## src/rtl/pc_npc_fetch_stage.sv

```systemverilog
// pc_npc_fetch_stage: PC/nPC fetch stage with one branch delay slot.
// Keeps the PC/nPC pair, drives the instruction-memory address and owns the IF/ID register.
// Inputs: clk, reset (synchronous, active high), le (0 = stall),
//   branch_taken, branch_target_pc, imem_instr.
// Outputs: imem_addr, pc_out, npc_out, ifid_instr, ifid_pc,
//   ifid_valid, redirect_pending.
// Optional: `define NULLIFY_DELAY_SLOT_EN to squash the delay slot and
//   redirect the PC directly when a redirect is accepted.
module pc_npc_fetch_stage #(
    parameter int              WIDTH    = 32,
    parameter logic [WIDTH-1:0] RESET_PC = '0
) (
    input  logic             clk,
    input  logic             reset,
    input  logic             le,
    input  logic             branch_taken,
    input  logic [WIDTH-1:0] branch_target_pc,
    input  logic [WIDTH-1:0] imem_instr,
    output logic [WIDTH-1:0] imem_addr,
    output logic [WIDTH-1:0] pc_out,
    output logic [WIDTH-1:0] npc_out,
    output logic [WIDTH-1:0] ifid_instr,
    output logic [WIDTH-1:0] ifid_pc,
    output logic             ifid_valid,
    output logic             redirect_pending
);

    localparam logic [WIDTH-1:0] FOUR = WIDTH'(4);

    typedef enum logic [1:0] {
        BOOT = 2'd0,
        RUN  = 2'd1,
        HOLD = 2'd2
    } state_t;

    state_t           state;
    logic [WIDTH-1:0] pc_q;
    logic [WIDTH-1:0] npc_q;
    logic [WIDTH-1:0] pend_q;

    logic [WIDTH-1:0] live_tgt;
    logic [WIDTH-1:0] tgt;
    logic             redir;
    logic [WIDTH-1:0] pc_d;
    logic [WIDTH-1:0] npc_d;
    logic [WIDTH-1:0] ifid_instr_d;
    logic             ifid_valid_d;

    // Targets are always word aligned.
    assign live_tgt = {branch_target_pc[WIDTH-1:2], 2'b00};

    // Values loaded when the stage advances. Releasing a HOLD always
    // redirects; a live branch beats the pending one.
    always_comb begin
        redir        = (state == HOLD) || branch_taken;
        tgt          = (state == HOLD && !branch_taken) ? pend_q : live_tgt;
        pc_d         = npc_q;
        npc_d        = redir ? tgt : npc_q + FOUR;
        ifid_instr_d = imem_instr;
        ifid_valid_d = 1'b1;
`ifdef NULLIFY_DELAY_SLOT_EN
        if (redir) begin
            pc_d         = tgt;
            npc_d        = tgt + FOUR;
            ifid_instr_d = '0;
            ifid_valid_d = 1'b0;
        end
`endif
    end

    always_ff @(posedge clk) begin
        if (reset) begin
            state            <= BOOT;
            pc_q             <= RESET_PC;
            npc_q            <= RESET_PC + FOUR;
            pend_q           <= '0;
            ifid_instr       <= '0;
            ifid_pc          <= '0;
            ifid_valid       <= 1'b0;
            redirect_pending <= 1'b0;
        end else begin
            unique case (state)
                BOOT: begin
                    state <= RUN;
                end
                RUN: begin
                    if (le) begin
                        pc_q       <= pc_d;
                        npc_q      <= npc_d;
                        ifid_instr <= ifid_instr_d;
                        ifid_pc    <= pc_q;
                        ifid_valid <= ifid_valid_d;
                    end else if (branch_taken) begin
                        pend_q           <= live_tgt;
                        redirect_pending <= 1'b1;
                        state            <= HOLD;
                    end
                end
                HOLD: begin
                    if (le) begin
                        pc_q             <= pc_d;
                        npc_q            <= npc_d;
                        ifid_instr       <= ifid_instr_d;
                        ifid_pc          <= pc_q;
                        ifid_valid       <= ifid_valid_d;
                        pend_q           <= '0;
                        redirect_pending <= 1'b0;
                        state            <= RUN;
                    end else if (branch_taken) begin
                        pend_q <= live_tgt;
                    end
                end
                default: begin
                    state <= BOOT;
                end
            endcase
        end
    end

    assign imem_addr = pc_q;
    assign pc_out    = pc_q;
    assign npc_out   = npc_q;

endmodule

```

## config.mk

```make
export PLATFORM = ihp-sg13g2
export DESIGN_NAME = pc_npc_fetch_stage
export DESIGN_NICKNAME = d
export VERILOG_FILES = /design/src/rtl/pc_npc_fetch_stage.sv
export SDC_FILE = /design/constraint.sdc
export NUM_CORES = 1
export LEC_CHECK = 0
export BUFFER_PORTS_ARGS = -buffer_cell sg13g2_buf_2
export CORE_UTILIZATION = 30
export CTS_BUF_LIST = sg13g2_buf_8
export CTS_CLUSTER_SIZE = 5
export DETAILED_ROUTE_END_ITERATION = 12
export PLACE_DENSITY = 0.58
export SYNTH_ARGS = -nofsm -noshare
export SYNTH_HDL_FRONTEND = slang
export SYNTH_SLANG_ARGS = --single-unit
```

## constraint.sdc

```tcl
create_clock -name clk -period 1.4 [get_ports clk]
set_input_delay 0.21 -clock clk [delete_from_list [all_inputs] [get_ports clk]]
set_output_delay 0.21 -clock clk [all_outputs]
set_load 0.1 [all_outputs]
```

# Word level (Yosys, flattened, before mapping)
# Index checks and enable logic that the tools add are counted.
[classes]
n_addsub = 1
eq_ne = 5
n_mux = 14
n_reduce_logical = 10
[ops]
columns = ["cell", "count"]
rows = [
  ["2-to-1 mux 32 bit", 5],
  ["case mux 32 bit (2 select lines)", 1],
  ["adder 32 x 3 -> 32 bit, second input constant", 1],
  ["2-to-1 mux 2 bit", 3],
  ["inequality test 2 bit, second input constant", 3],
  ["case mux 2 bit (3 select lines)", 1],
  ["AND reduction 2 bit", 2],
  ["AND reduction 4 bit", 1],
  ["2-to-1 mux 1 bit", 3],
  ["AND reduction 3 bit", 1],
  ["== test 2 x 1 -> 1 bit, second input constant", 1],
  ["== test 2 bit, second input constant", 1],
  ["zero test 2 bit", 1],
  ["case mux 1 bit (2 select lines)", 1],
  ["nonzero test 2 bit", 1],
  ["OR reduction 2 bit", 1],
  ["logical AND 1 bit", 1],
  ["zero test 1 bit", 1],
  ["logical OR 1 bit", 1],
]
[totals]
regBits = 164
in_bits = 68
output_inout_bits = 162
wordCells = 38

# Depth between registers and ports, before layout
# Gate-level depths: netlist (run 1).
[depth]
depth_word = 4
depth_mapped = 9
ltp_nobuf = 5

# Worst setup path before layout (run 1)
# OpenSTA, ideal clock, no wires.
[synth_timing]
path_kind = "flip-flop to flip-flop"
start = "reg npc_q[2] (netlist: npc_out[2])"
end = "reg npc_q[28] (netlist: npc_out[28])"
setup_ps = 140
t_arrival_ps = 1441
required_time_ps = 1260
slack_ps = -181
stages_incl_launch_ff = 9
path_buffers = 3
period_less_slack_ps = 1581
cell_sequence = "dfrbpq_1 -> buf_8 -> and4_1 -> buf_8 -> nand4_1 -> buf_4 -> nor3_2 -> nand4_1 -> a221oi_1"
[synth_via]
elab_chain_cells = 2
[synth_rtl]
columns = ["element", "line_no", "source"]
rows = [
  ["from (decl)", "38", "logic [WIDTH-1:0] npc_q;"],
  ["from (signal assigned)", "75", "npc_q <= RESET_PC + FOUR;"],
  ["from (signal assigned)", "89", "npc_q <= npc_d;"],
  ["from (signal assigned)", "102", "npc_q <= npc_d;"],
  ["adder 32 x 3 -> 32 bit", "58", "npc_d = redir ? tgt : npc_q + FOUR;"],
  ["2-to-1 mux 32 bit", "58", ""],
]
# Every way passes these cells.
# A chain may end at the register's enable or synchronous reset.

# Worst setup path in the final report (run 1)
[layout_timing]
start = "reg npc_q[21] (netlist: npc_out[21])"
end = "reg npc_q[27] (netlist: npc_out[27])"
# The elaborated chain is that of the path after synthesis.

==> impl_metrics.yaml, run 1 <==
critical_path:
  start_kind: "flip-flop"
  cp_max_fo: 6
  r2r_end: "npc_out[27]"
  reg2reg_setup_slack_ps: 100
  arrival_ps: 1480
  startpoint: "npc_out[21]"
  r2r_start: "npc_out[21]"
  worst_setup_path_endpoint: "npc_out[27]"
  worstRegToRegCells: 6
  cp.required_ps: 1580
  worstSetupEndpointType: "flip-flop"
  critPathKind: "reg2reg"
routing:
  firstDrtPassIters: 4
  wl_per_cell_um: 26.1
  drt_iter0_drc: 314
  drcViolationCount: 0
  route.vias.total: 7700
  viasPerCell: 5.33
  totalWireLength_um: 37800
  antenna_left: 0
synth:
  synthCells: 951
  synth_top_area_share: 0.537
  synth_cell_type_count: 32
  yosys_warnings: 1
  synthTopCellsByArea: "dfrbpq_1 (54%), nand2_1 (11%), a21oi_1 (8.5%)"
  ys.flop_type: "dfrbpq_1"
  synth_area_leader_cell: "dfrbpq_1"
  netlist_area_um2: 15000
  synth-seq-cells: 164
  yosysSeqAreaShare: 0.537
  syn_avg_cell_area_um2: 15.7
layout:
  ff_latch_area_um2: 8070
  n_fill_cell: 3177
  drive_gt1_frac: 0.237
  final_nets: 1508
  multi_input_area_um2: 5780
  n_antenna_cell: 0
  synthToLayoutAreaGrowth_pct: 32.7
clock_tree:
  insertion_delay_ps: 300
  h-tree-depth: 5
  cts_tree: "done"
  clkTransAtPathRegs_ps: 30
  clock_sinks: 164
  cts_buffers: 49
  clockBufferDepth: 3
  clockRootBuffer: "buf_8"
floorplan:
  start_util: 0.307
  taps: 0
  core_um2: 48800
  die_area_um2: 66700
  die_h_um: 258
  die_w_um: 258
  rows: 58
  io_pins: 230
sta:
  drv_fanout: 1
  worst_pin_slew_ps: 265
  fin_crit_sh: 0.928
  finalHoldViolations: 0
  slew_violations: 0
  setup_viol: 0
  skew_ps: 6.64
  rsz0062_at_grt: "no"
  fin_hold_ws_ps: 76.3
  period_needed_ps: 1300
  slew_headroom: 0.894
  fmax_ghz: 0.770
power:
  pwr-share-clk: 0.343
  ir_drop_mv: 11.7
  total_power_w: 0.0118
  pwr-share-seq: 0.559
  combPwrFrac: 0.098
  power.switching_w: 0.00234
  p_leak_nw: 1890
  switching_share: 0.199
  intPower_w: 0.00942
  power_density_nw_per_um2: 592
run:
  maxCapViolCount: 0
global_routing:
  grt_max_degree: 17
  busiest_layer: "Metal2"
  grt_use_total: 0.0729
  antenna_found_initial: 0
  grt_use_metal2: 0.170
  use_metal4: 0.0000646
  grt_pass1_wl_um: 56400
  grt_pass1_vias: 8135
  overflow: 0
  grt_use_metal3: 0.125
run_status:
  status: "complete, but fails checks"
  failed_checks: "fanout limit"
worst_hold_path:
  min-delay-path-class: "in2reg"
  min_from: "imem_instr[23]"
placement:
  place_hpwl_um: 30600
  portBuffers: 227
  place.gp.congestion: 0.498
sequential cells by signal, summed over array words and instances (netlist names):
signal	flops
state	2
npc_out	32
ifid_pc	32
pend_q	32
ifid_valid	1
imem_addr	32
redirect_pending	1
ifid_instr	32
worst min path at each step:
stage,end,slack [ps],cells after the start
final,ifid_instr[23],80,3
after detailed placement,pend_q[0],270,1
after global placement,pend_q[1],270,1
after floorplan,pend_q[0],250,1
after CTS,ifid_instr[23],50,3
after global routing,ifid_instr[25],40,3
Yosys cell counts, types with 6 or more instances:
library cell and n:
a21o_1 9, a21oi_1 140, a221oi_1 9, a22oi_1 52
and2_1 13, buf_1 72, buf_2 37, buf_4 7
dfrbpq_1 164, inv_1 13, nand2_1 223, nand2b_1 18
nand3_1 15, nand4_1 13, nor2_1 47, nor2b_1 24
nor3_1 11, nor4_1 6, o21ai_1 43
layout by cell type, fill, tap and decap left out, types with 2 or more instances in the layout:
master / instances
nor4_1: 6
mux2_1: 2
and2_1: 13
or4_1: 5
buf_1: 126
nand2_1: 223
tiehi: 164
buf_8: 60
or3_1: 3
dfrbpq_2: 19
a21oi_1: 140
nand4_1: 13
nand3_1: 15
nor2b_1: 24
nor2_1: 47
nand2b_1: 18
or2_1: 4
o21ai_1: 43
inv_1: 21
a22oi_1: 52
and4_1: 4
nand3b_1: 5
a221oi_1: 9
buf_4: 5
dfrbpq_1: 145
a21o_1: 9
buf_2: 254
nor3_1: 11
nor4_2: 2
cells by family (layout without fill, tap and decap cells):
group                  Yosys count  after routing  synth area share
multiplexers                     2              2           0.00242
other                            1            164          0.000485
AND/OR/NAND/NOR                396            396             0.218
buffers and inverters          134            466            0.0767
flip-flops                     164            164             0.537
AO/OA/AOI/OAI                  254            254             0.166
per-layer routing:
layer | vias up | share of wire | wire length (um)
Metal1 | 4169 | - | -
Metal5 | - | 0 | 0
Metal4 | 0 | 0.020 | 741
Metal2 | 3424 | 0.52 | 19500
Metal3 | 107 | 0.46 | 17600
through the flow:
step / setup WS, ps / cell area, um^2 / utilization / TNS, ps / instances
global route: 3.17 / 19900 / 0.407 / 0 / 1446
finish: 101 / 19900 / 0.407 / 0 / 1446
global placement: 110 / 18600 / 0.381 / 0 / 1385
CTS: 96.9 / 19800 / 0.406 / 0 / 1445
detailed placement: -13.6 / 18600 / 0.382 / -21.3 / 1387
floorplan: 0.602 / 16200 / - / 0 / 1114
layout make-up:
| class | instances | area share |
|---|---|---|
| Clock inverter | 8 | 0.00219 |
| Sequential cell | 164 | 0.406 |
| Inverter | 13 | 0.00356 |
| Clock buffer | 49 | 0.0582 |
| Multi-Input combinational cell | 652 | 0.291 |
| Tie cell | 164 | 0.0599 |
| Timing Repair Buffer | 396 | 0.179 |
what timing repair did:
item,CTS,global route
gates resized for setup,0,2
gates cloned,0,0
setup endpoints to repair,7,9
setup buffers,1,1
hold buffers,0,0
pin swaps,0,1
power by group through the flow:
stage / sequential [W] / clock (W) / combinational (W)
6_report: 0.00658 / 0.00403 / 0.00115
5_1_grt: 0.00658 / 0.00435 / 0.00124
4_1_cts: 0.00658 / 0.00414 / 0.00115
3_5_place_dp: 0.00663 / 0 / 0.00114
3_3_place_gp: 0.00663 / 0 / 0.00114
2_1_floorplan: 0.00695 / 0 / 0.000449
critical path: stages (launching register included):
cell	delay, ps
dfrbpq_2	220
and2_1	150
nand3_1	250
buf_1	150
or4_1	250
nand2b_1	110
nand3_1	50
No activity file was read; power rests on OpenSTA's default activity.
==> run 2: changes to the inputs <==
- ABC_AREA: unset -> 1
- CTS_CLUSTER_SIZE: 5 -> 4
==> impl_metrics.yaml, run 2 <==
sta:
  drv_fanout: 1
  fmax_ghz: 0.460
  tns_ps: -8690
  rsz0062_at_grt: "yes"
  setup_viol: 17
  setup_slack_ps: -772
  skew_ps: 6.84
  worst_pin_slew_ps: 257
  slew_violations: 0
  period_needed_ps: 2170
  fin_crit_sh: 1.55
  slew_headroom: 0.898
  finalHoldViolations: 0
routing:
  antenna_left: 0
  wl_per_cell_um: 23.6
  drt_iter0_drc: 311
  drcViolationCount: 0
  firstDrtPassIters: 4
  route.vias.total: 7518
  viasPerCell: 5.06
  totalWireLength_um: 35000
synth:
  yosysMostFrequentCell: "dfrbpq_1"
  synth-seq-cells: 164
  yosys_warnings: 1
  syn_avg_cell_area_um2: 15.1
  synth_cell_type_count: 20
  synth_area_leader_cell: "dfrbpq_1"
  synthCells: 953
  netlist_area_um2: 14400
  synthTopCellsByArea: "dfrbpq_1 (56%), a21oi_1 (8.7%), o21ai_1 (7.7%)"
  ys.flop_type: "dfrbpq_1"
  synth_top_area_share: 0.557
  yosysSeqAreaShare: 0.557
  yosys-top-cells-count: "dfrbpq_1 (164), inv_1 (160), a21oi_1 (138)"
clock_tree:
  cts_hold_buf: 0
  cts_buffers: 49
  insertion_delay_ps: 310
  clockRootBuffer: "buf_8"
  h-tree-depth: 5
  clockBufferDepth: 3
  clock_sinks: 164
  clkTransAtPathRegs_ps: 30
  cts_tree: "done"
run_status:
  status: "complete, but fails checks"
  failed_checks: "fanout limit, setup timing"
layout:
  n_fill_cell: 3022
  n_antenna_cell: 0
  synthToLayoutAreaGrowth_pct: 37.3
  drive_gt1_frac: 0.242
  fin_area_um2: 19800
  layout_commonest_cell: "buf_2"
  final_cell_mix: "buf_2 (247), tiehi (164), dfrbpq_1 (157)"
  final_nets: 1550
  final_cells: 1486
power:
  switching_share: 0.255
  ir_drop_mv: 14.3
  intPower_w: 0.00980
  p_leak_nw: 1800
  combPwrFrac: 0.173
  power.switching_w: 0.00335
  pwr-share-seq: 0.523
  power_density_nw_per_um2: 664
  pwr-share-clk: 0.304
placement:
  portBuffers: 227
  post_dp_cell_area_um2: 18300
  dp_cells: 1413
  place_hpwl_um: 27900
  place.gp.congestion: 0.484
global_routing:
  grt_use_total: 0.0709
  antenna_found_initial: 0
  grt_use_metal3: 0.115
  use_metal4: 0
  grt_pass1_vias: 7906
  grt_use_metal2: 0.174
  busiest_layer: "Metal2"
  overflow: 0
  grt_max_degree: 17
  grt_pass1_wl_um: 53200
critical_path:
  critPathKind: "reg2reg"
  worstSetupEndpointType: "flip-flop"
  arrival_ps: 2350
  start_kind: "flip-flop"
  critPathMaxStageDelay_ps: 180
  worst-path-buf-inv: 0
  cp_max_fo: 3
  critPathSlowestCell: "dfrbpq_2"
  cp_cell_sequence: "nand2_2 -> nor3_2 -> nand4_1 -> nor3_2 -> nand4_1 -> nor3_2 -> nand4_1 -> nor3_2 -> nand3_1 -> nor3_2 -> nand3_1 -> nor3_2 -> nand2_2 -> nand2_1 -> nand3_1 -> a21oi_1"
  path_common_cell: "nor3_2"
  cp.required_ps: 1570
  critPathTopFamily: "simple AND/OR/NAND/NOR gates"
floorplan:
  die_w_um: 254
  io_pins: 230
  start_util: 0.306
  die_area_um2: 64600
  taps: 0
  rows: 57
  core_um2: 47200
  die_h_um: 254
worst_hold_path:
  min-delay-path-class: "in2reg"
run:
  maxCapViolCount: 0
## run 2: area by class of cell
| class | instances | area, um^2 | share of cell area |
|---|---|---|---|
| flip-flops and latches | 164 | 8050 | 0.406 |
| multi-input cells | 528 | 4840 | 0.245 |
| repair buffers | 412 | 3610 | 0.182 |
| tie cells | 164 | 1190 | 0.0601 |
| clock buffers | 49 | 1160 | 0.0584 |
| inverters | 163 | 924 | 0.0467 |
| clock inverters | 6 | 32.7 | 0.00165 |
## run 2: tightest hold or removal path: stages
cell and delay, ps:
buf_2 60, inv_1 30, a21oi_1 40
## run 2: layer usage
layer | wire length, um | part of all wire
Metal4 | 439 | 0.013
Metal2 | 19000 | 0.54
Metal5 | 0 | 0
Metal3 | 15500 | 0.44
## run 2: final timing paths
check,start,to,slack [ps],cells after the start
max,npc_out[3],npc_out[31],-770,16
min,imem_instr[16],ifid_instr[16],70,3
max reg2reg,npc_out[3],npc_out[31],-770,16
min reg2reg,pend_q[1],pend_q[1],290,2
## run 2: stage by stage
stage / hold WS [ps] / power, W / setup WS [ps] / utilization
3_5_place_dp: 284 / 0.00920 / -867 / 0.388
4_1_cts: 43.0 / 0.0132 / -820 / 0.418
3_3_place_gp: 277 / 0.00918 / -769 / 0.388
2_1_floorplan: 264 / 0.00859 / -1040 / -
6_report: 70.4 / 0.0132 / -772 / 0.420
5_1_grt: 34.9 / 0.0136 / -1060 / 0.420
## run 2: cell families after synthesis
group	synth area share
and+or+nand+nor	0.113
buffers and inverters	0.112
other	0.000503
AOI/OAI and AO/OA	0.217
DFF	0.557
## run 2: what timing repair did
| action | CTS | global route |
|---|---|---|
| setup buffers | 28 | 13 |
| pin swaps | 6 | 18 |
| gates resized for setup | 12 | 36 |
| endpoints found under the setup margin | 17 | 44 |
## run 2: power by group through the flow
| stage | logic [W] | registers (W) | clock network, W |
|---|---|---|---|
| after global placement | 0.00226 | 0.00692 | 0 |
| after detailed placement | 0.00227 | 0.00693 | 0 |
| final | 0.00227 | 0.00688 | 0.00400 |
| after floorplan | 0.000770 | 0.00782 | 0 |
| after CTS | 0.00228 | 0.00688 | 0.00409 |
| after global routing | 0.00242 | 0.00690 | 0.00431 |
==> run 3: changes to the inputs <==
- CORE_ASPECT_RATIO: unset -> 1.4
==> impl_metrics.yaml, run 3 (same netlist as run 2, synthesis figures left out) <==
sta:
  setup_viol: 17
  slew_headroom: 0.875
  rsz0062_at_grt: "yes"
  slew_violations: 0
  fmax_ghz: 0.464
  finalHoldViolations: 0
  drv_fanout: 1
  fin_hold_ws_ps: 67.2
  setup_slack_ps: -753
  period_needed_ps: 2150
  fin_crit_sh: 1.54
  worst_pin_slew_ps: 313
  skew_ps: 5.52
power:
  switching_share: 0.254
  ir_drop_mv: 11.6
  combPwrFrac: 0.173
  power.switching_w: 0.00334
  pwr-share-clk: 0.304
  power_density_nw_per_um2: 664
  total_power_w: 0.0132
  intPower_w: 0.00981
  p_leak_nw: 1820
  pwr-share-seq: 0.523
worst_hold_path:
  holdPathStages: 3
  min_from: "imem_instr[30]"
  min-delay-path-class: "in2reg"
  holdPathEnd: "ifid_instr[30]"
floorplan:
  die_h_um: 294
  taps: 0
  core_um2: 47500
  rows: 68
  start_util: 0.304
  die_area_um2: 64800
  die_w_um: 220
  io_pins: 230
routing:
  drt_iter0_drc: 363
  viasPerCell: 5.05
  antenna_left: 0
  firstDrtPassIters: 4
  totalWireLength_um: 34300
  drcViolationCount: 0
  wl_per_cell_um: 23.2
  route.vias.total: 7470
critical_path:
  cp_cell_sequence: "nand2_2 -> nor3_2 -> nand4_1 -> nor3_2 -> nand4_1 -> nor3_2 -> nand4_1 -> buf_2 -> nor3_2 -> nand3_1 -> nor3_2 -> nand3_1 -> nor3_2 -> inv_1 -> nand2_1 -> nand3_1 -> a21oi_2"
  worstRegToRegCells: 17
  worstSetupEndpointType: "flip-flop"
  start_kind: "flip-flop"
  r2r_end: "npc_out[30]"
  cp_max_fo: 3
  critPathMaxStageDelay_ps: 190
  critPathKind: "reg2reg"
  reg2reg_setup_slack_ps: -750
  r2r_start: "npc_out[3]"
  arrival_ps: 2340
  cp.required_ps: 1580
  path_common_cell: "nor3_2"
  critPathSlowestCell: "dfrbpq_2"
clock_tree:
  clkTransAtPathRegs_ps: 30
  cts_hold_buf: 0
  clockBufferDepth: 3
  insertion_delay_ps: 310
  cts_buffers: 49
  cts_tree: "done"
  clock_sinks: 164
  clockRootBuffer: "buf_8"
  h-tree-depth: 5
global_routing:
  antenna_found_initial: 0
  grt_use_total: 0.0686
  grt_pass1_wl_um: 50800
  grt_pass1_vias: 7585
  overflow: 0
  grt_max_degree: 17
placement:
  place.gp.congestion: 0.482
  portBuffers: 227
  place_hpwl_um: 27200
  dp_cells: 1412
  place_ws_ps: -826
  post_dp_cell_area_um2: 18400
layout:
  n_antenna_cell: 0
  final_cell_mix: "buf_2 (262), tiehi (164), dfrbpq_1 (157)"
  final_cells: 1479
  ff_latch_area_um2: 8050
  final_nets: 1544
  fin_area_um2: 19800
  synthToLayoutAreaGrowth_pct: 37.4
  n_fill_cell: 3061
  drive_gt1_frac: 0.251
  multi_input_area_um2: 4820
  layout_commonest_cell: "buf_2"
run:
  maxCapViolCount: 0
run_status:
  status: "complete, but fails checks"
  failed_checks: "fanout limit, setup timing"
==> run 3: layer usage <==
metal   up-vias  wire (um)  part of all wire  GRT usage
Metal4        0        378             0.011          0
Metal1     4147          -                 -          -
Metal5        -          0                 0          0
Metal3       71      15100              0.44      0.111
Metal2     3252      18800              0.55      0.169
==> run 3: how the worst max path moves through the flow <==
stage	startpoint	slack, ps	end	depth (start not counted)
after floorplan	npc_out[3]	-1040	npc_out[30]	16
after global placement	npc_out[3]	-770	npc_out[29]	17
after detailed placement	npc_out[3]	-830	npc_out[30]	16
after CTS	npc_out[3]	-790	npc_out[30]	17
after global routing	npc_out[3]	-990	npc_out[30]	17
final	npc_out[3]	-750	npc_out[30]	17
==> run 3: what timing repair did <==
| action | in CTS | in global routing |
|---|---|---|
| endpoints found under the setup margin | 17 | 31 |
| setup buffers | 9 | 9 |
| pin swaps | 3 | 7 |
| resized for setup | 10 | 24 |
==> run 3: final cells by class <==
cell class,instances,share of cell area
clock inverters,5,0.00137
inverters,163,0.0461
flip-flops and latches,164,0.406
clock buffers,49,0.0583
multi-input cells,528,0.243
tie cells,164,0.0601
repair buffers,406,0.185
==> run 3: critical path: cells and delay by family (launching register included) <==
family / cells / cell delay [ps]
simple gates: 14 / 1600
flops: 1 / 190
buf+inv: 2 / 180
compound gates: 1 / 70
==> run 3: stage by stage <==
| step | TNS, ps | util |
|---|---|---|
| floorplan | -10480 | - |
| global placement | -7910 | 0.388 |
| detailed placement | -8790 | 0.388 |
| CTS | -8310 | 0.415 |
| global route | -11510 | 0.417 |
| finish | -8210 | 0.417 |
==> run 3: power by group through the flow <==
stage | registers (W) | clock network [W] | logic (W)
2_1_floorplan | 0.00782 | 0 | 0.000770
3_3_place_gp | 0.00692 | 0 | 0.00227
3_5_place_dp | 0.00693 | 0 | 0.00228
4_1_cts | 0.00688 | 0.00408 | 0.00229
5_1_grt | 0.00690 | 0.00431 | 0.00243
6_report | 0.00687 | 0.00400 | 0.00228
